==> src/rtl/id_ex_stage.sv <==
// id_ex_stage: ID/EX pipeline register with load-use bubble insertion and
// EX/MEM + MEM/WB operand forwarding feeding the ALU operand outputs.
//
// Ports:
//   clk, rst_n            clock, asynchronous active-low reset
//   id_*                  decoded instruction fields and control from ID
//   stall_in, flush       downstream hold / squash of the ID/EX register
//   exmem_*, memwb_*      forwarding sources from later stages
//   op1, op2              ALU operands (forwarded, immediate-selected)
//   ex_*                  registered fields/controls, zero when not valid
//   id_stall              hold request for IF/ID and PC
module id_ex_stage (
    input  logic        clk,
    input  logic        rst_n,
    input  logic        id_valid,
    input  logic [4:0]  id_rs,
    input  logic [4:0]  id_rt,
    input  logic [4:0]  id_rd,
    input  logic [31:0] id_rs_data,
    input  logic [31:0] id_rt_data,
    input  logic [31:0] id_imm,
    input  logic [4:0]  id_shamt,
    input  logic [3:0]  id_alusignal,
    input  logic        id_alusrc,
    input  logic        id_regwrite,
    input  logic        id_memread,
    input  logic        id_memwrite,
    input  logic        id_memtoreg,
    input  logic        stall_in,
    input  logic        flush,
    input  logic        exmem_regwrite,
    input  logic [4:0]  exmem_rd,
    input  logic [31:0] exmem_result,
    input  logic        memwb_regwrite,
    input  logic [4:0]  memwb_rd,
    input  logic [31:0] memwb_data,
    output logic [31:0] op1,
    output logic [31:0] op2,
    output logic [4:0]  ex_shamt,
    output logic [3:0]  ex_alusignal,
    output logic [4:0]  ex_rd,
    output logic [31:0] ex_store_data,
    output logic        ex_valid,
    output logic        ex_regwrite,
    output logic        ex_memread,
    output logic        ex_memwrite,
    output logic        ex_memtoreg,
    output logic        id_stall
);

    localparam int unsigned REG_W  = 5;
    localparam int unsigned DATA_W = 32;
    localparam int unsigned OP_W   = 4;

    logic              valid_q, valid_d;
    logic [REG_W-1:0]  rs_q, rs_d, rt_q, rt_d, rd_q, rd_d, shamt_q, shamt_d;
    logic [DATA_W-1:0] rs_data_q, rs_data_d, rt_data_q, rt_data_d, imm_q, imm_d;
    logic [OP_W-1:0]   alusignal_q, alusignal_d;
    logic              alusrc_q, alusrc_d;
    logic              regwrite_q, regwrite_d, memread_q, memread_d;
    logic              memwrite_q, memwrite_d, memtoreg_q, memtoreg_d;

    logic              load_use_c;
    logic [DATA_W-1:0] fwd_a_c, fwd_b_c;

    // Dependent instruction in ID reads the register a load in EX is producing.
    assign load_use_c = id_valid & valid_q & memread_q & (rd_q != REG_W'(0)) &
                        ((rd_q == id_rs) | (rd_q == id_rt));

    assign id_stall = ~flush & (stall_in | load_use_c);

    // Next-state: flush > stall_in > load-use bubble > capture (bubble if !id_valid).
    always_comb begin
        valid_d     = valid_q;
        rs_d        = rs_q;
        rt_d        = rt_q;
        rd_d        = rd_q;
        rs_data_d   = rs_data_q;
        rt_data_d   = rt_data_q;
        imm_d       = imm_q;
        shamt_d     = shamt_q;
        alusignal_d = alusignal_q;
        alusrc_d    = alusrc_q;
        regwrite_d  = regwrite_q;
        memread_d   = memread_q;
        memwrite_d  = memwrite_q;
        memtoreg_d  = memtoreg_q;
        if (flush || (!stall_in && (load_use_c || !id_valid))) begin
            valid_d     = 1'b0;
            rs_d        = '0;
            rt_d        = '0;
            rd_d        = '0;
            rs_data_d   = '0;
            rt_data_d   = '0;
            imm_d       = '0;
            shamt_d     = '0;
            alusignal_d = '0;
            alusrc_d    = 1'b0;
            regwrite_d  = 1'b0;
            memread_d   = 1'b0;
            memwrite_d  = 1'b0;
            memtoreg_d  = 1'b0;
        end else if (!stall_in) begin
            valid_d     = 1'b1;
            rs_d        = id_rs;
            rt_d        = id_rt;
            rd_d        = id_rd;
            rs_data_d   = id_rs_data;
            rt_data_d   = id_rt_data;
            imm_d       = id_imm;
            shamt_d     = id_shamt;
            alusignal_d = id_alusignal;
            alusrc_d    = id_alusrc;
            regwrite_d  = id_regwrite;
            memread_d   = id_memread;
            memwrite_d  = id_memwrite;
            memtoreg_d  = id_memtoreg;
        end
    end

    // Pipeline register; reset loads a bubble.
    always_ff @(posedge clk or negedge rst_n) begin
        if (!rst_n) begin
            valid_q     <= 1'b0;
            rs_q        <= '0;
            rt_q        <= '0;
            rd_q        <= '0;
            rs_data_q   <= '0;
            rt_data_q   <= '0;
            imm_q       <= '0;
            shamt_q     <= '0;
            alusignal_q <= '0;
            alusrc_q    <= 1'b0;
            regwrite_q  <= 1'b0;
            memread_q   <= 1'b0;
            memwrite_q  <= 1'b0;
            memtoreg_q  <= 1'b0;
        end else begin
            valid_q     <= valid_d;
            rs_q        <= rs_d;
            rt_q        <= rt_d;
            rd_q        <= rd_d;
            rs_data_q   <= rs_data_d;
            rt_data_q   <= rt_data_d;
            imm_q       <= imm_d;
            shamt_q     <= shamt_d;
            alusignal_q <= alusignal_d;
            alusrc_q    <= alusrc_d;
            regwrite_q  <= regwrite_d;
            memread_q   <= memread_d;
            memwrite_q  <= memwrite_d;
            memtoreg_q  <= memtoreg_d;
        end
    end

    // Operand forwarding: EX/MEM beats MEM/WB, r0 is never forwarded.
    always_comb begin
        fwd_a_c = rs_data_q;
        if (exmem_regwrite && (exmem_rd != REG_W'(0)) && (exmem_rd == rs_q)) begin
            fwd_a_c = exmem_result;
        end else if (memwb_regwrite && (memwb_rd != REG_W'(0)) && (memwb_rd == rs_q)) begin
            fwd_a_c = memwb_data;
        end
        fwd_b_c = rt_data_q;
        if (exmem_regwrite && (exmem_rd != REG_W'(0)) && (exmem_rd == rt_q)) begin
            fwd_b_c = exmem_result;
        end else if (memwb_regwrite && (memwb_rd != REG_W'(0)) && (memwb_rd == rt_q)) begin
            fwd_b_c = memwb_data;
        end
    end

    // EX-side outputs, all forced to zero for a bubble.
    assign op1           = valid_q ? fwd_a_c : '0;
    assign op2           = valid_q ? (alusrc_q ? imm_q : fwd_b_c) : '0;
    assign ex_store_data = valid_q ? fwd_b_c : '0;
    assign ex_shamt      = valid_q ? shamt_q : '0;
    assign ex_alusignal  = valid_q ? alusignal_q : '0;
    assign ex_rd         = valid_q ? rd_q : '0;
    assign ex_valid      = valid_q;
    assign ex_regwrite   = valid_q & regwrite_q;
    assign ex_memread    = valid_q & memread_q;
    assign ex_memwrite   = valid_q & memwrite_q;
    assign ex_memtoreg   = valid_q & memtoreg_q;

endmodule
==> config.mk <==
export PLATFORM = ihp-sg13g2
export DESIGN_NAME = id_ex_stage
export DESIGN_NICKNAME = d
export VERILOG_FILES = /design/src/rtl/id_ex_stage.sv
export SDC_FILE = /design/constraint.sdc
export NUM_CORES = 1
export LEC_CHECK = 0
export BUFFER_PORTS_ARGS = -buffer_cell sg13g2_buf_4
export CAP_MARGIN = 10
export CORE_UTILIZATION = 45
export CTS_BUF_LIST = sg13g2_buf_8
export CTS_CLUSTER_SIZE = 4
export DETAILED_ROUTE_END_ITERATION = 16
export PLACE_DENSITY_LB_ADDON = 0.05
export SLEW_MARGIN = 20
export SYNTH_ARGS = -nofsm -noshare
export SYNTH_HDL_FRONTEND = slang
export SYNTH_SLANG_ARGS = --single-unit
==> constraint.sdc <==
create_clock -name clk -period 2.1 [get_ports clk]
set_input_delay 0 -clock clk [delete_from_list [all_inputs] [get_ports clk]]
set_output_delay 0 -clock clk [all_outputs]
set_load 0.01 [all_outputs]
* After elaboration in Yosys (flattened, before gate mapping)
Index checks and enable logic that the tools add are counted.
** Cells by class
- Bitwise operators :: 12
- Eq/ne operators :: 7
- Multiplexer cells :: 39
- Reductions and logical operators :: 14
** Operators with widths (count)
- $mux 32 :: 14
- $mux 5 :: 10
- $eq 5x5->1 :: 6
- $reduce_bool 5->1 :: 3
- $mux 1 :: 12
- $mux 4 :: 3
- $and 1x1->1 :: 9
- $logic_and 1x1->1 :: 7
- $logic_not 1->1 :: 2
- $logic_or 1x1->1 :: 2
- $ne 2x1->1 const B :: 1
- $or 1x1->1 :: 2
- $not 1->1 :: 1
** Storage, ports and cells
- Logic and storage cells :: 86
- Input port bits :: 206
- Output and inout port bits :: 116
- Bits in registers :: 126

* Depth between registers and ports, before layout
Gate-level depths: netlist of run 1.
- Depth after elaboration :: 8
- Mapped depth :: 9
- Mapped depth without buffers :: 5

* Least setup slack after synthesis of run 1
No wires, ideal clock.
- Path kind :: register to register
- Start point :: reg rd_q[3]
- End point :: reg imm_q[10]
- Clock period less this slack :: 1.068 ns
- Arrival time :: 0.946 ns
- Cell stages (with the launch flop) :: 10
- Slack :: 1.032 ns
- Library setup time :: 0.122 ns
- Required time :: 1.978 ns
- Buffers on the path :: 4
- Cells stage by stage :: dfrbpq_1 -> buf_2 -> xor2_1 -> nor3_1 -> a22oi_1 -> nor2_1 -> buf_2 -> buf_8 -> buf_8 -> o21ai_1
** On the way
- Word-level cells in the longest chain between the ends :: 7
- Elaborated cells between the ends (all ways) :: 11
- Classes of those cells :: 3 x eq/ne; 1 x mux; 3 x bitwise; 4 x reduce/logical
** RTL lines
- start, declared :: line 56 : logic [REG_W-1:0] rs_q, rs_d, rt_q, rt_d, rd_q, rd_d, shamt_q, shamt_d;
- start signal, assigned :: line 142 : rd_q <= rd_d;
- $eq 5x5->1 or $reduce_bool 5->1 (tied branches) :: line 68, 67
- $or 1x1->1 or $and 1x1->1 (tied branches) :: line 68, 67
- $and 1x1->1 * :: line 67 : assign load_use_c = id_valid & valid_q & memread_q & (rd_q != REG_W'(0)) &
- $logic_or 1x1->1 * :: line 88 : if (flush || (!stall_in && (load_use_c || !id_valid))) begin
- $logic_and 1x1->1 * :: line 88
- $logic_or 1x1->1 * :: line 88
- $ne 2x1->1 (no line) or $mux 32 (tied branches)
- end signal, assigned :: line 145 : imm_q <= imm_d;
- end, declared :: line 57 : logic [DATA_W-1:0] rs_data_q, rs_data_d, rt_data_q, rt_data_d, imm_q, imm_d;
Every way passes the cells marked *; elsewhere a longest branch is shown, timed or not.
A chain may end at the register's enable or synchronous reset.

* Final worst setup path of run 1
- Start point :: reg rs_q[0]
- End point :: out op1[21]
** On the way
- Word-level cells in the longest chain between the ends :: 5
- Elaborated cells between the ends (all ways) :: 7
- Classes of those cells :: 2 x eq/ne; 3 x mux; 2 x reduce/logical
** RTL lines
- start, declared :: line 56
- start signal, assigned :: line 140 : rs_q <= rs_d;
- $eq 5x5->1 :: line 161 : end else if (memwb_regwrite && (memwb_rd != REG_W'(0)) && (memwb_rd == rs_q)) begin
- $logic_and 1x1->1 :: line 161
- $mux 32 :: line 161
- $mux 32 * :: line 159 : if (exmem_regwrite && (exmem_rd != REG_W'(0)) && (exmem_rd == rs_q)) begin
- $mux 32 * :: line 173 : assign op1 = valid_q ? fwd_a_c : '0;
- end, declared :: line 37 : output logic [31:0] op1,
Marks and branches as above.

==> impl_metrics.ini, run 1 <==
[outcome]
outcome = finished, violations left
violations = fanout limit

[power_and_ir_drop]
int_pwr_mw = 5.53
p_sw_share_pct = 18.5
cellPowerDensity_nw_per_um2 = 289
switching_power_mw = 1.26
ir_drop_v = 0.0125
share_clk_of_total_power_pct = 37.2
power_leakage_nw = 816
pwr-share-seq_pct = 50.1
share_comb_of_total_power_pct = 12.7

[synthesis]
synth_top_flop_cell = dfrbpq_1
synth_commonest_cells = o21ai_1 (224), a21oi_1 (160), nand2_1 (156)
yosysSeqAreaShare_pct = 40.3
ys_seq_elements = 126
synth_area_leaders = dfrbpq_1 (40%), o21ai_1 (13%), a21oi_1 (9.5%)
netlist_area_before_placement_um2 = 15300
synth_warnings = 1
yosysTopAreaCellShare_pct = 40.3
yosys.cell_count.top_type = o21ai_1
synth.distinct_cells = 27
yosys.area.top_type = dfrbpq_1
synth_fp_nets = 1334
synth_area_per_cell_um2 = 13.6
synthCells = 1128

[detailed_routing]
vias = 10345
ant_nets = 0
routed-wl-metal4_um = 2000
metal3_wirelength_um = 23500
vias_per_cell = 6.05
drt_drc_violations_left = 0
wirelength_um = 50700
detailedRoute.firstPassIterationCount = 5
drt_first_iter_violations = 659
drt-wirelength-per-cell_um = 29.7
wirelength_metal2_um = 25200

[setup_path]
setup.reg_to_reg.worst_slack_ns = 0.54
critPathCapture = op1[21]
worst_path_arrival_ns = 1.93
crit_fanout = 8
setup.worst_path.start = rs_q[0]
r2r-start = rd_q[0]
r2r_cells = 8
start_kind = flip-flop
setup_crit_end_kind = primary output
worstSetupPathType = reg -> out
worst_r2r_endpoint = rs_data_q[16]
worst_ep_required_time_ns = 2.10

[sta]
setup_violations = 0
fin_worst_skew_ns = 0.00685
hold_violations = 0
final-max-slew-violation-count = 0
period_share_pct = 91.7
finalWorstPathRequiredPeriod_ns = 1.93
timing_worst_slew_pin_value_ns = 0.478
rsz0062_at_grt = no
post-route-worst-setup-slack_ns = 0.174
tns_ns = 0
fanout_violations = 1
fmaxAchievable_mhz = 519
worst_relative_slew_slack_pct = 80.9

[clocking]
bufs_on_longest_clock_path = 3
clk-insertion-delay-late_ns = 0.31
cts_htree_levels = 5
cts.root.buffer_cell = buf_8
cts_num_sinks = 126
cts_setup_buffers = 0
cts_tree = built
register_clock_pin_slew_on_the_reported_worst_setup_and_hold_paths_ns = 0.03
cts_inserted_buffers = 49

[global_routing]
grt.total_usage_pct = 13.9
globalRoute.busiestLayer = Metal2
grt.metal3_usage_pct = 22.8
groute.layer.metal4.usage_pct = 0.384
wire_length_of_the_first_global_routing_pass_um = 76400
first_global_vias = 10690
grt_util_metal2_pct = 33.5
grt_start_max_net_pins = 17
grt.overflow.total = 0
grt_antenna_before_repair = 0

[min_path]
hp-start = stall_in
timing.hold.worst.class = in -> reg

[cells_and_area]
area.growth.synth_to_final_pct = 53.7
layout-drive-gt1-share_pct = 24.3
fin_nets = 1915
insertedDiodeCount = 0

[place]
place_worst_setup_slack_ns = 0.400
placement.io_buffers = 321
gpl.final_weighted_congestion = 0.601
dpl.hpwl_um = 40700

[run]
drv_cap = 0

[floorplan]
die_width_um = 219
fp.dieArea_um2 = 48100
floorplan.initialDensity_pct = 45.9
nWellTaps = 0
total_number_of_placement_rows = 48
core-area_um2 = 33400
die_height_um = 219
num_ports = 322
## metal layers
metal,part of all wire [%],vias to the layer above
Metal1,-,5189
Metal2,50,4846
Metal3,46,308
Metal4,3.9,2
Metal5,0.012,-
## kinds of logic after synthesis
group	after synthesis	share of synthesized area [%]
xor+xnor	28	2.66
flops	126	40.3
compound gates	419	25.3
buf+inv	159	9.37
simple gates	396	22.3
## worst min-delay path by stage
stage | slack, ns | cells after the start | end
global route | 0.03 | 4 | rd_q[1]
CTS | 0.04 | 4 | rd_q[0]
detailed placement | 0.18 | 3 | rt_data_q[18]
global placement | 0.18 | 3 | rs_data_q[17]
finish | 0.06 | 4 | memread_q
floorplan | 0.1 | 0 | alusignal_q[0]
## flip-flops by register name (all words and copies together) (netlist names)
register / count
imm_q: 32
shamt_q: 5
ex_valid: 1
alusignal_q: 4
rs_q: 5
memtoreg_q: 1
memread_q: 1
memwrite_q: 1
alusrc_q: 1
rd_q: 5
rs_data_q: 32
rt_q: 5
regwrite_q: 1
rt_data_q: 32
## per-stage QoR
step	total power [mW]	hold WS, ns	std cells	instance area, um2	utilization [%]
6_report	6.79	0.0572	1709	23500	70.5
5_1_grt	6.98	0.0314	1709	23500	70.5
4_1_cts	6.78	0.0358	1709	23500	70.5
3_5_place_dp	4.12	0.182	1531	20300	60.8
3_3_place_gp	4.11	0.179	1531	20300	60.8
2_1_floorplan	3.69	0.0970	1128	15300	-
## layout by cell type, fill, tap and decap left out, types with 3 or more instances in the layout
cell and n:
buf_2 8, inv_1 37, and3_2 30, buf_4 324
a22oi_1 33, dlygate4sd3_1 127, nand2_1 156, a21oi_1 160
buf_8 51, dfrbpq_1 126, or4_1 3, nor2b_1 3
nor2_1 35, xor2_1 15, o21ai_1 224, xnor2_1 13
buf_1 193, nand3_1 134, and2_1 22
## area by class of cell
| type | count | area [um2] |
|---|---|---|
| clock buffers | 49 | 1160 |
| clock inverters | 2 | 10.9 |
| fillers | 1654 | 9830 |
| inverters | 35 | 191 |
| multi-input cells | 843 | 7700 |
| flip-flops and latches | 126 | 6170 |
| repair buffers | 654 | 8300 |
## timing repair
action                                  in CTS  in global routing
gates resized for setup                      0                  2
hold endpoints to repair                   128                  0
hold buffers                               127                  0
endpoints found under the setup margin       0                 16
## power groups by stage
stage          combinational [mW]  sequential [mW]  clock (mW)
2_1_floorplan               0.277             3.41           0
5_1_grt                     0.930             3.41        2.65
3_5_place_dp                0.694             3.43           0
3_3_place_gp                0.687             3.42           0
6_report                    0.865             3.40        2.52
4_1_cts                     0.852             3.40        2.53
## worst max-delay path: stages (launching register included)
cell      delay [ns]
dfrbpq_1        0.21
or2_1           0.12
a221oi_1        0.22
buf_1           0.21
buf_1           0.21
buf_1           0.20
and3_2          0.17
a21oi_1         0.04
a21oi_1         0.11
buf_4           0.13
Note: power is estimated with default switching activity, not from simulation.
==> run 2: changes to the inputs <==
--- a/config.mk
+++ b/config.mk
@@ -5,6 +5,7 @@
 export SDC_FILE = /design/constraint.sdc
 export NUM_CORES = 1
 export LEC_CHECK = 0
+export ABC_AREA = 1
 export BUFFER_PORTS_ARGS = -buffer_cell sg13g2_buf_4
 export CAP_MARGIN = 10
 export CORE_UTILIZATION = 45
==> impl_metrics.ini, run 2 <==
[outcome]
outcome = finished, violations left
violations = fanout limit

[sta]
timing_worst_slew_pin_value_ns = 0.607
fanout_violations = 1
fin_worst_skew_ns = 0.00525
fmaxAchievable_mhz = 529
period_share_pct = 89.9
worst_relative_slew_slack_pct = 75.8
hold_violations = 0
final.hold.worst_slack_ns = 0.0432
rsz0062_at_grt = no
setup_violations = 0
finalWorstPathRequiredPeriod_ns = 1.89
tns_ns = 0
final-max-slew-violation-count = 0

[synthesis]
synthCells = 1075
synth_fp_nets = 1281
netlist_area_before_placement_um2 = 14300
synth_area_per_cell_um2 = 13.3
synth_commonest_cells = o21ai_1 (223), nand2_1 (208), inv_1 (149)
yosys.cell_count.top_type = o21ai_1
yosysSeqAreaShare_pct = 43.2
yosys.area.top_type = dfrbpq_1
synth.distinct_cells = 22
synth_area_leaders = dfrbpq_1 (43%), o21ai_1 (14%), nand2_1 (11%)
synth_warnings = 1
ys_seq_elements = 126
synth_top_flop_cell = dfrbpq_1
yosysTopAreaCellShare_pct = 43.2

[clocking]
cts_num_sinks = 126
bufs_on_longest_clock_path = 3
cts_inserted_buffers = 49
cts.root.buffer_cell = buf_8
clk-insertion-delay-late_ns = 0.30
register_clock_pin_slew_on_the_reported_worst_setup_and_hold_paths_ns = 0.02
cts_htree_levels = 5
cts_tree = built

[global_routing]
grt.overflow.total = 0
wire_length_of_the_first_global_routing_pass_um = 66900
grt_antenna_before_repair = 0
grt.total_usage_pct = 12.9
first_global_vias = 9403
grt_start_max_net_pins = 17

[detailed_routing]
drt_drc_violations_left = 0
vias_per_cell = 5.52
drt_first_iter_violations = 529
ant_nets = 0
vias = 9005
wirelength_um = 44900
drt-wirelength-per-cell_um = 27.5
detailedRoute.firstPassIterationCount = 5

[setup_path]
worst_path_arrival_ns = 1.89
setup.reg_to_reg.worst_slack_ns = 0.56
crit_fanout = 8
worst_ep_required_time_ns = 2.10
start_kind = flip-flop
setup_crit_end_kind = primary output
worstSetupPathType = reg -> out

[power_and_ir_drop]
power_leakage_nw = 746
p_sw_share_pct = 18.0
share_clk_of_total_power_pct = 37.4
share_comb_of_total_power_pct = 12.3
ir_drop_v = 0.00864
pwr-share-seq_pct = 50.3
switching_power_mw = 1.22
cellPowerDensity_nw_per_um2 = 304
int_pwr_mw = 5.54
power.total_mw = 6.76

[cells_and_area]
area.growth.synth_to_final_pct = 55.3
layout-drive-gt1-share_pct = 23.8
seqCellArea_um2 = 6170
filler_cells_inserted = 1494
fin_nets = 1837
largest_registers = imm_q: 32 flops, rs_data_q: 32 flops, rt_data_q: 32 flops
highest_count_cells_in_the_layout_ignoring_fill_and_taps = buf_4 (321), o21ai_1 (223), nand2_1 (208), inv_1 (151), buf_1 (130)
stdcell_count = 1631
layout.cells.most_common = buf_4
stdcell_area_um2 = 22200
insertedDiodeCount = 0
multiInputGateArea_um2 = 6230

[floorplan]
die_height_um = 213
nWellTaps = 0
num_ports = 322
total_number_of_placement_rows = 46
die_width_um = 213
floorplan.initialDensity_pct = 46.3
fp.dieArea_um2 = 45500
core-area_um2 = 30900

[place]
placed_cells = 1454
placement.io_buffers = 321
placement_stage_cell_area_um2 = 19000
gpl.final_weighted_congestion = 0.593
dpl.hpwl_um = 35400

[min_path]
timing.hold.worst.class = in -> async

[run]
drv_cap = 0
run 2: through the flow:
step | worst slack [ns] | util (%)
after global routing | 0.0156 | 71.9
after global placement | 0.556 | 61.4
after detailed placement | 0.463 | 61.4
after floorplan | 0.992 | -
after CTS | 0.131 | 71.9
final | 0.211 | 71.9
run 2: per-layer routing:
metal / up-vias / wire length, um / GRT usage [%]
Metal4: 2 / 1380 / 0.311
Metal3: 216 / 20300 / 20.8
Metal2: 4161 / 23200 / 31.8
Metal5: - / 7 / 0
Metal1: 4626 / - / -
run 2: timing repair:
item / 4_1_cts / 5_1_grt
setup buffers: 0 / 0
endpoints found under the hold margin: 125 / 0
gates resized for setup: 0 / 1
endpoints found under the setup margin: 0 / 8
hold buffers: 126 / 0
run 2: path summary, 6_finish.rpt:
check | start | end | depth (start not counted)
max | rt_q[4] | op2[18] | 11
min | rst_n | imm_q[17] | 2
max reg2reg | rd_q[1] | imm_q[25] | 9
min reg2reg | rs_data_q[12] | rs_data_q[12] | 2
max in group asynchronous | rst_n | shamt_q[3] | 4
min in group clk | stall_in | rs_data_q[18] | 5
run 2: cell type report:
| cell class | count | share of cell area [%] |
|---|---|---|
| Clock inverter | 2 | 0.0490 |
| Sequential cell | 126 | 27.8 |
| Multi-Input combinational cell | 715 | 28.1 |
| Clock buffer | 49 | 5.21 |
| Timing Repair Buffer | 589 | 35.2 |
| Inverter | 150 | 3.69 |
run 2: cell families (layout without fill, tap and decap cells):
kind of cell / Yosys count / in the layout / share of synthesized area [%]
AOI/OAI and AO/OA: 290 / 290 / 18.4
and+or+nand+nor: 395 / 395 / 22.1
DFF: 126 / 126 / 43.2
buffers and inverters: 234 / 790 / 13.3
xor gates and xnor gates: 30 / 30 / 3.05
run 2: worst max-delay path: stages, from the launching register on:
cell and delay, ns:
dfrbpq_1 0.21, xnor2_1 0.11, nand3_1 0.10, nor2b_1 0.07, nand2_1 0.08, buf_1 0.16, buf_1 0.21, buf_1 0.20
nand3_1 0.09, nand2_1 0.09, a21oi_1 0.14, buf_4 0.14
run 2: power groups by stage:
stage	registers (mW)	logic, mW	clock network [mW]
3_3_place_gp	3.42	0.658	0
5_1_grt	3.41	0.897	2.66
2_1_floorplan	3.41	0.286	0
4_1_cts	3.40	0.821	2.54
6_report	3.40	0.830	2.53
3_5_place_dp	3.42	0.664	0
==> run 3: changes to the inputs <==
--- a/config.mk
+++ b/config.mk
@@ -13,7 +13,7 @@
 export CTS_CLUSTER_SIZE = 4
 export DETAILED_ROUTE_END_ITERATION = 16
 export PLACE_DENSITY_LB_ADDON = 0.05
-export SLEW_MARGIN = 20
+export REMOVE_ABC_BUFFERS = 1
 export SYNTH_ARGS = -nofsm -noshare
 export SYNTH_HDL_FRONTEND = slang
 export SYNTH_SLANG_ARGS = --single-unit
==> impl_metrics.ini, run 3 (synthesized netlist as in run 2, its figures left out) <==
[detailed_routing]
wirelength_um = 43900
drt_drc_violations_left = 0
drt_first_iter_violations = 541
vias = 8951
vias_per_cell = 5.48
detailedRoute.firstPassIterationCount = 5
ant_nets = 0
drt-wirelength-per-cell_um = 26.9

[place]
gpl.final_weighted_congestion = 0.569
placement.io_buffers = 321
placed_cells = 1455
dpl.hpwl_um = 34200

[sta]
timing_worst_slew_pin_value_ns = 0.357
fmaxAchievable_mhz = 545
finalWorstPathRequiredPeriod_ns = 1.84
fanout_violations = 1
worst_relative_slew_slack_pct = 85.8
final.hold.worst_slack_ns = 0.0195
period_share_pct = 87.4
fin_worst_skew_ns = 0.00550
setup_violations = 0
final-max-slew-violation-count = 0
rsz0062_at_grt = no
hold_violations = 0

[outcome]
outcome = finished, violations left
violations = fanout limit

[clocking]
cts_inserted_buffers = 49
cts_htree_levels = 5
bufs_on_longest_clock_path = 3
cts_num_sinks = 126
cts_setup_buffers = 0
cts_tree = built
register_clock_pin_slew_on_the_reported_worst_setup_and_hold_paths_ns = 0.02
cts.root.buffer_cell = buf_8
clk-insertion-delay-late_ns = 0.30

[power_and_ir_drop]
power_leakage_nw = 748
p_sw_share_pct = 17.8
pwr-share-seq_pct = 50.5
ir_drop_v = 0.00529
share_comb_of_total_power_pct = 12.1
int_pwr_mw = 5.53
cellPowerDensity_nw_per_um2 = 304
share_clk_of_total_power_pct = 37.4
switching_power_mw = 1.20

[floorplan]
num_ports = 322
core-area_um2 = 30900
fp.dieArea_um2 = 45500
die_width_um = 213
nWellTaps = 0
floorplan.initialDensity_pct = 46.3
die_height_um = 213
total_number_of_placement_rows = 46

[global_routing]
grt_antenna_before_repair = 0
grt.total_usage_pct = 12.7
grt.overflow.total = 0
grt_start_max_net_pins = 17
wire_length_of_the_first_global_routing_pass_um = 66000
first_global_vias = 9368

[setup_path]
worstSetupPathType = reg -> out
start_kind = flip-flop
crit_fanout = 8
setup.reg_to_reg.worst_slack_ns = 0.62
worst_path_arrival_ns = 1.84
worst_ep_required_time_ns = 2.10
setup_crit_end_kind = primary output

[cells_and_area]
layout-drive-gt1-share_pct = 23.5
highest_count_cells_in_the_layout_ignoring_fill_and_taps = buf_4 (321), o21ai_1 (223), nand2_1 (208), inv_1 (151), buf_1 (136)
seqCellArea_um2 = 6170
stdcell_count = 1633
multiInputGateArea_um2 = 6230
fin_nets = 1839
filler_cells_inserted = 1487
insertedDiodeCount = 0
layout.cells.most_common = buf_4
largest_registers = imm_q: 32 flops, rs_data_q: 32 flops, rt_data_q: 32 flops
area.growth.synth_to_final_pct = 55.1

[min_path]
timing.hold.worst.class = in -> reg

[run]
drv_cap = 0
-- run 3: cell count changes in the layout (fill, tap and decap cells not counted), sizes merged --
cell / delta
buf: +1
dlygate4sd3: +1
-- run 3: path summary, 6_finish.rpt --
check / startpoint / to / depth (start not counted)
max: rs_q[1] / op1[20] / 10
min: stall_in / imm_q[24] / 4
max reg2reg: rd_q[1] / imm_q[13] / 9
min reg2reg: rs_data_q[11] / rs_data_q[11] / 2
max in group asynchronous: rst_n / rt_data_q[8] / 5
min in group asynchronous: rst_n / rs_data_q[30] / 2
-- run 3: layer usage --
layer / GRT usage, % / up-vias / wire (um)
Metal1: - / 4638 / -
Metal2: 32.0 / 4067 / 23200
Metal3: 19.8 / 241 / 19100
Metal4: 0.379 / 5 / 1560
Metal5: 0 / - / 26
-- run 3: through the flow --
stage | utilization, % | area (um2) | setup slack, ns | power, mW | setup TNS, ns
2_1_floorplan | - | 13200 | -0.603 | 3.66 | -82.62
3_3_place_gp | 61.3 | 18900 | 0.610 | 4.06 | 0
3_5_place_dp | 61.3 | 18900 | 0.565 | 4.07 | 0
4_1_cts | 71.8 | 22200 | 0.199 | 6.74 | 0
5_1_grt | 71.8 | 22200 | 0.0822 | 6.95 | 0
6_report | 71.8 | 22200 | 0.264 | 6.73 | 0
-- run 3: power by group through the flow --
stage | logic (mW) | registers, mW | clock network [mW]
2_1_floorplan | 0.236 | 3.42 | 0
3_3_place_gp | 0.639 | 3.42 | 0
3_5_place_dp | 0.646 | 3.42 | 0
4_1_cts | 0.808 | 3.40 | 2.53
5_1_grt | 0.885 | 3.41 | 2.66
6_report | 0.817 | 3.40 | 2.51
-- run 3: cell type report --
type                    instances  share of cell area, %
clock buffers                  49                   5.21
repair buffers                591                   35.1
inverters                     150                   3.69
flip-flops and latches        126                   27.8
clock inverters                 2                 0.0491
multi-input cells             715                   28.1
-- run 3: repair_timing --
action	CTS	global route
hold endpoints to repair	128	0
setup endpoints to repair	0	1
hold buffers	127	0
resized for setup	0	1
-- run 3: worst max-delay path: stages, from the launching register on --
cell and delay, ns:
dfrbpq_1 0.21, xnor2_1 0.11, nand3_1 0.10, nor3_1 0.11, nand2_1 0.26, buf_2 0.22, buf_1 0.16, nand2b_1 0.06
o21ai_1 0.06, a21oi_1 0.10, buf_4 0.12
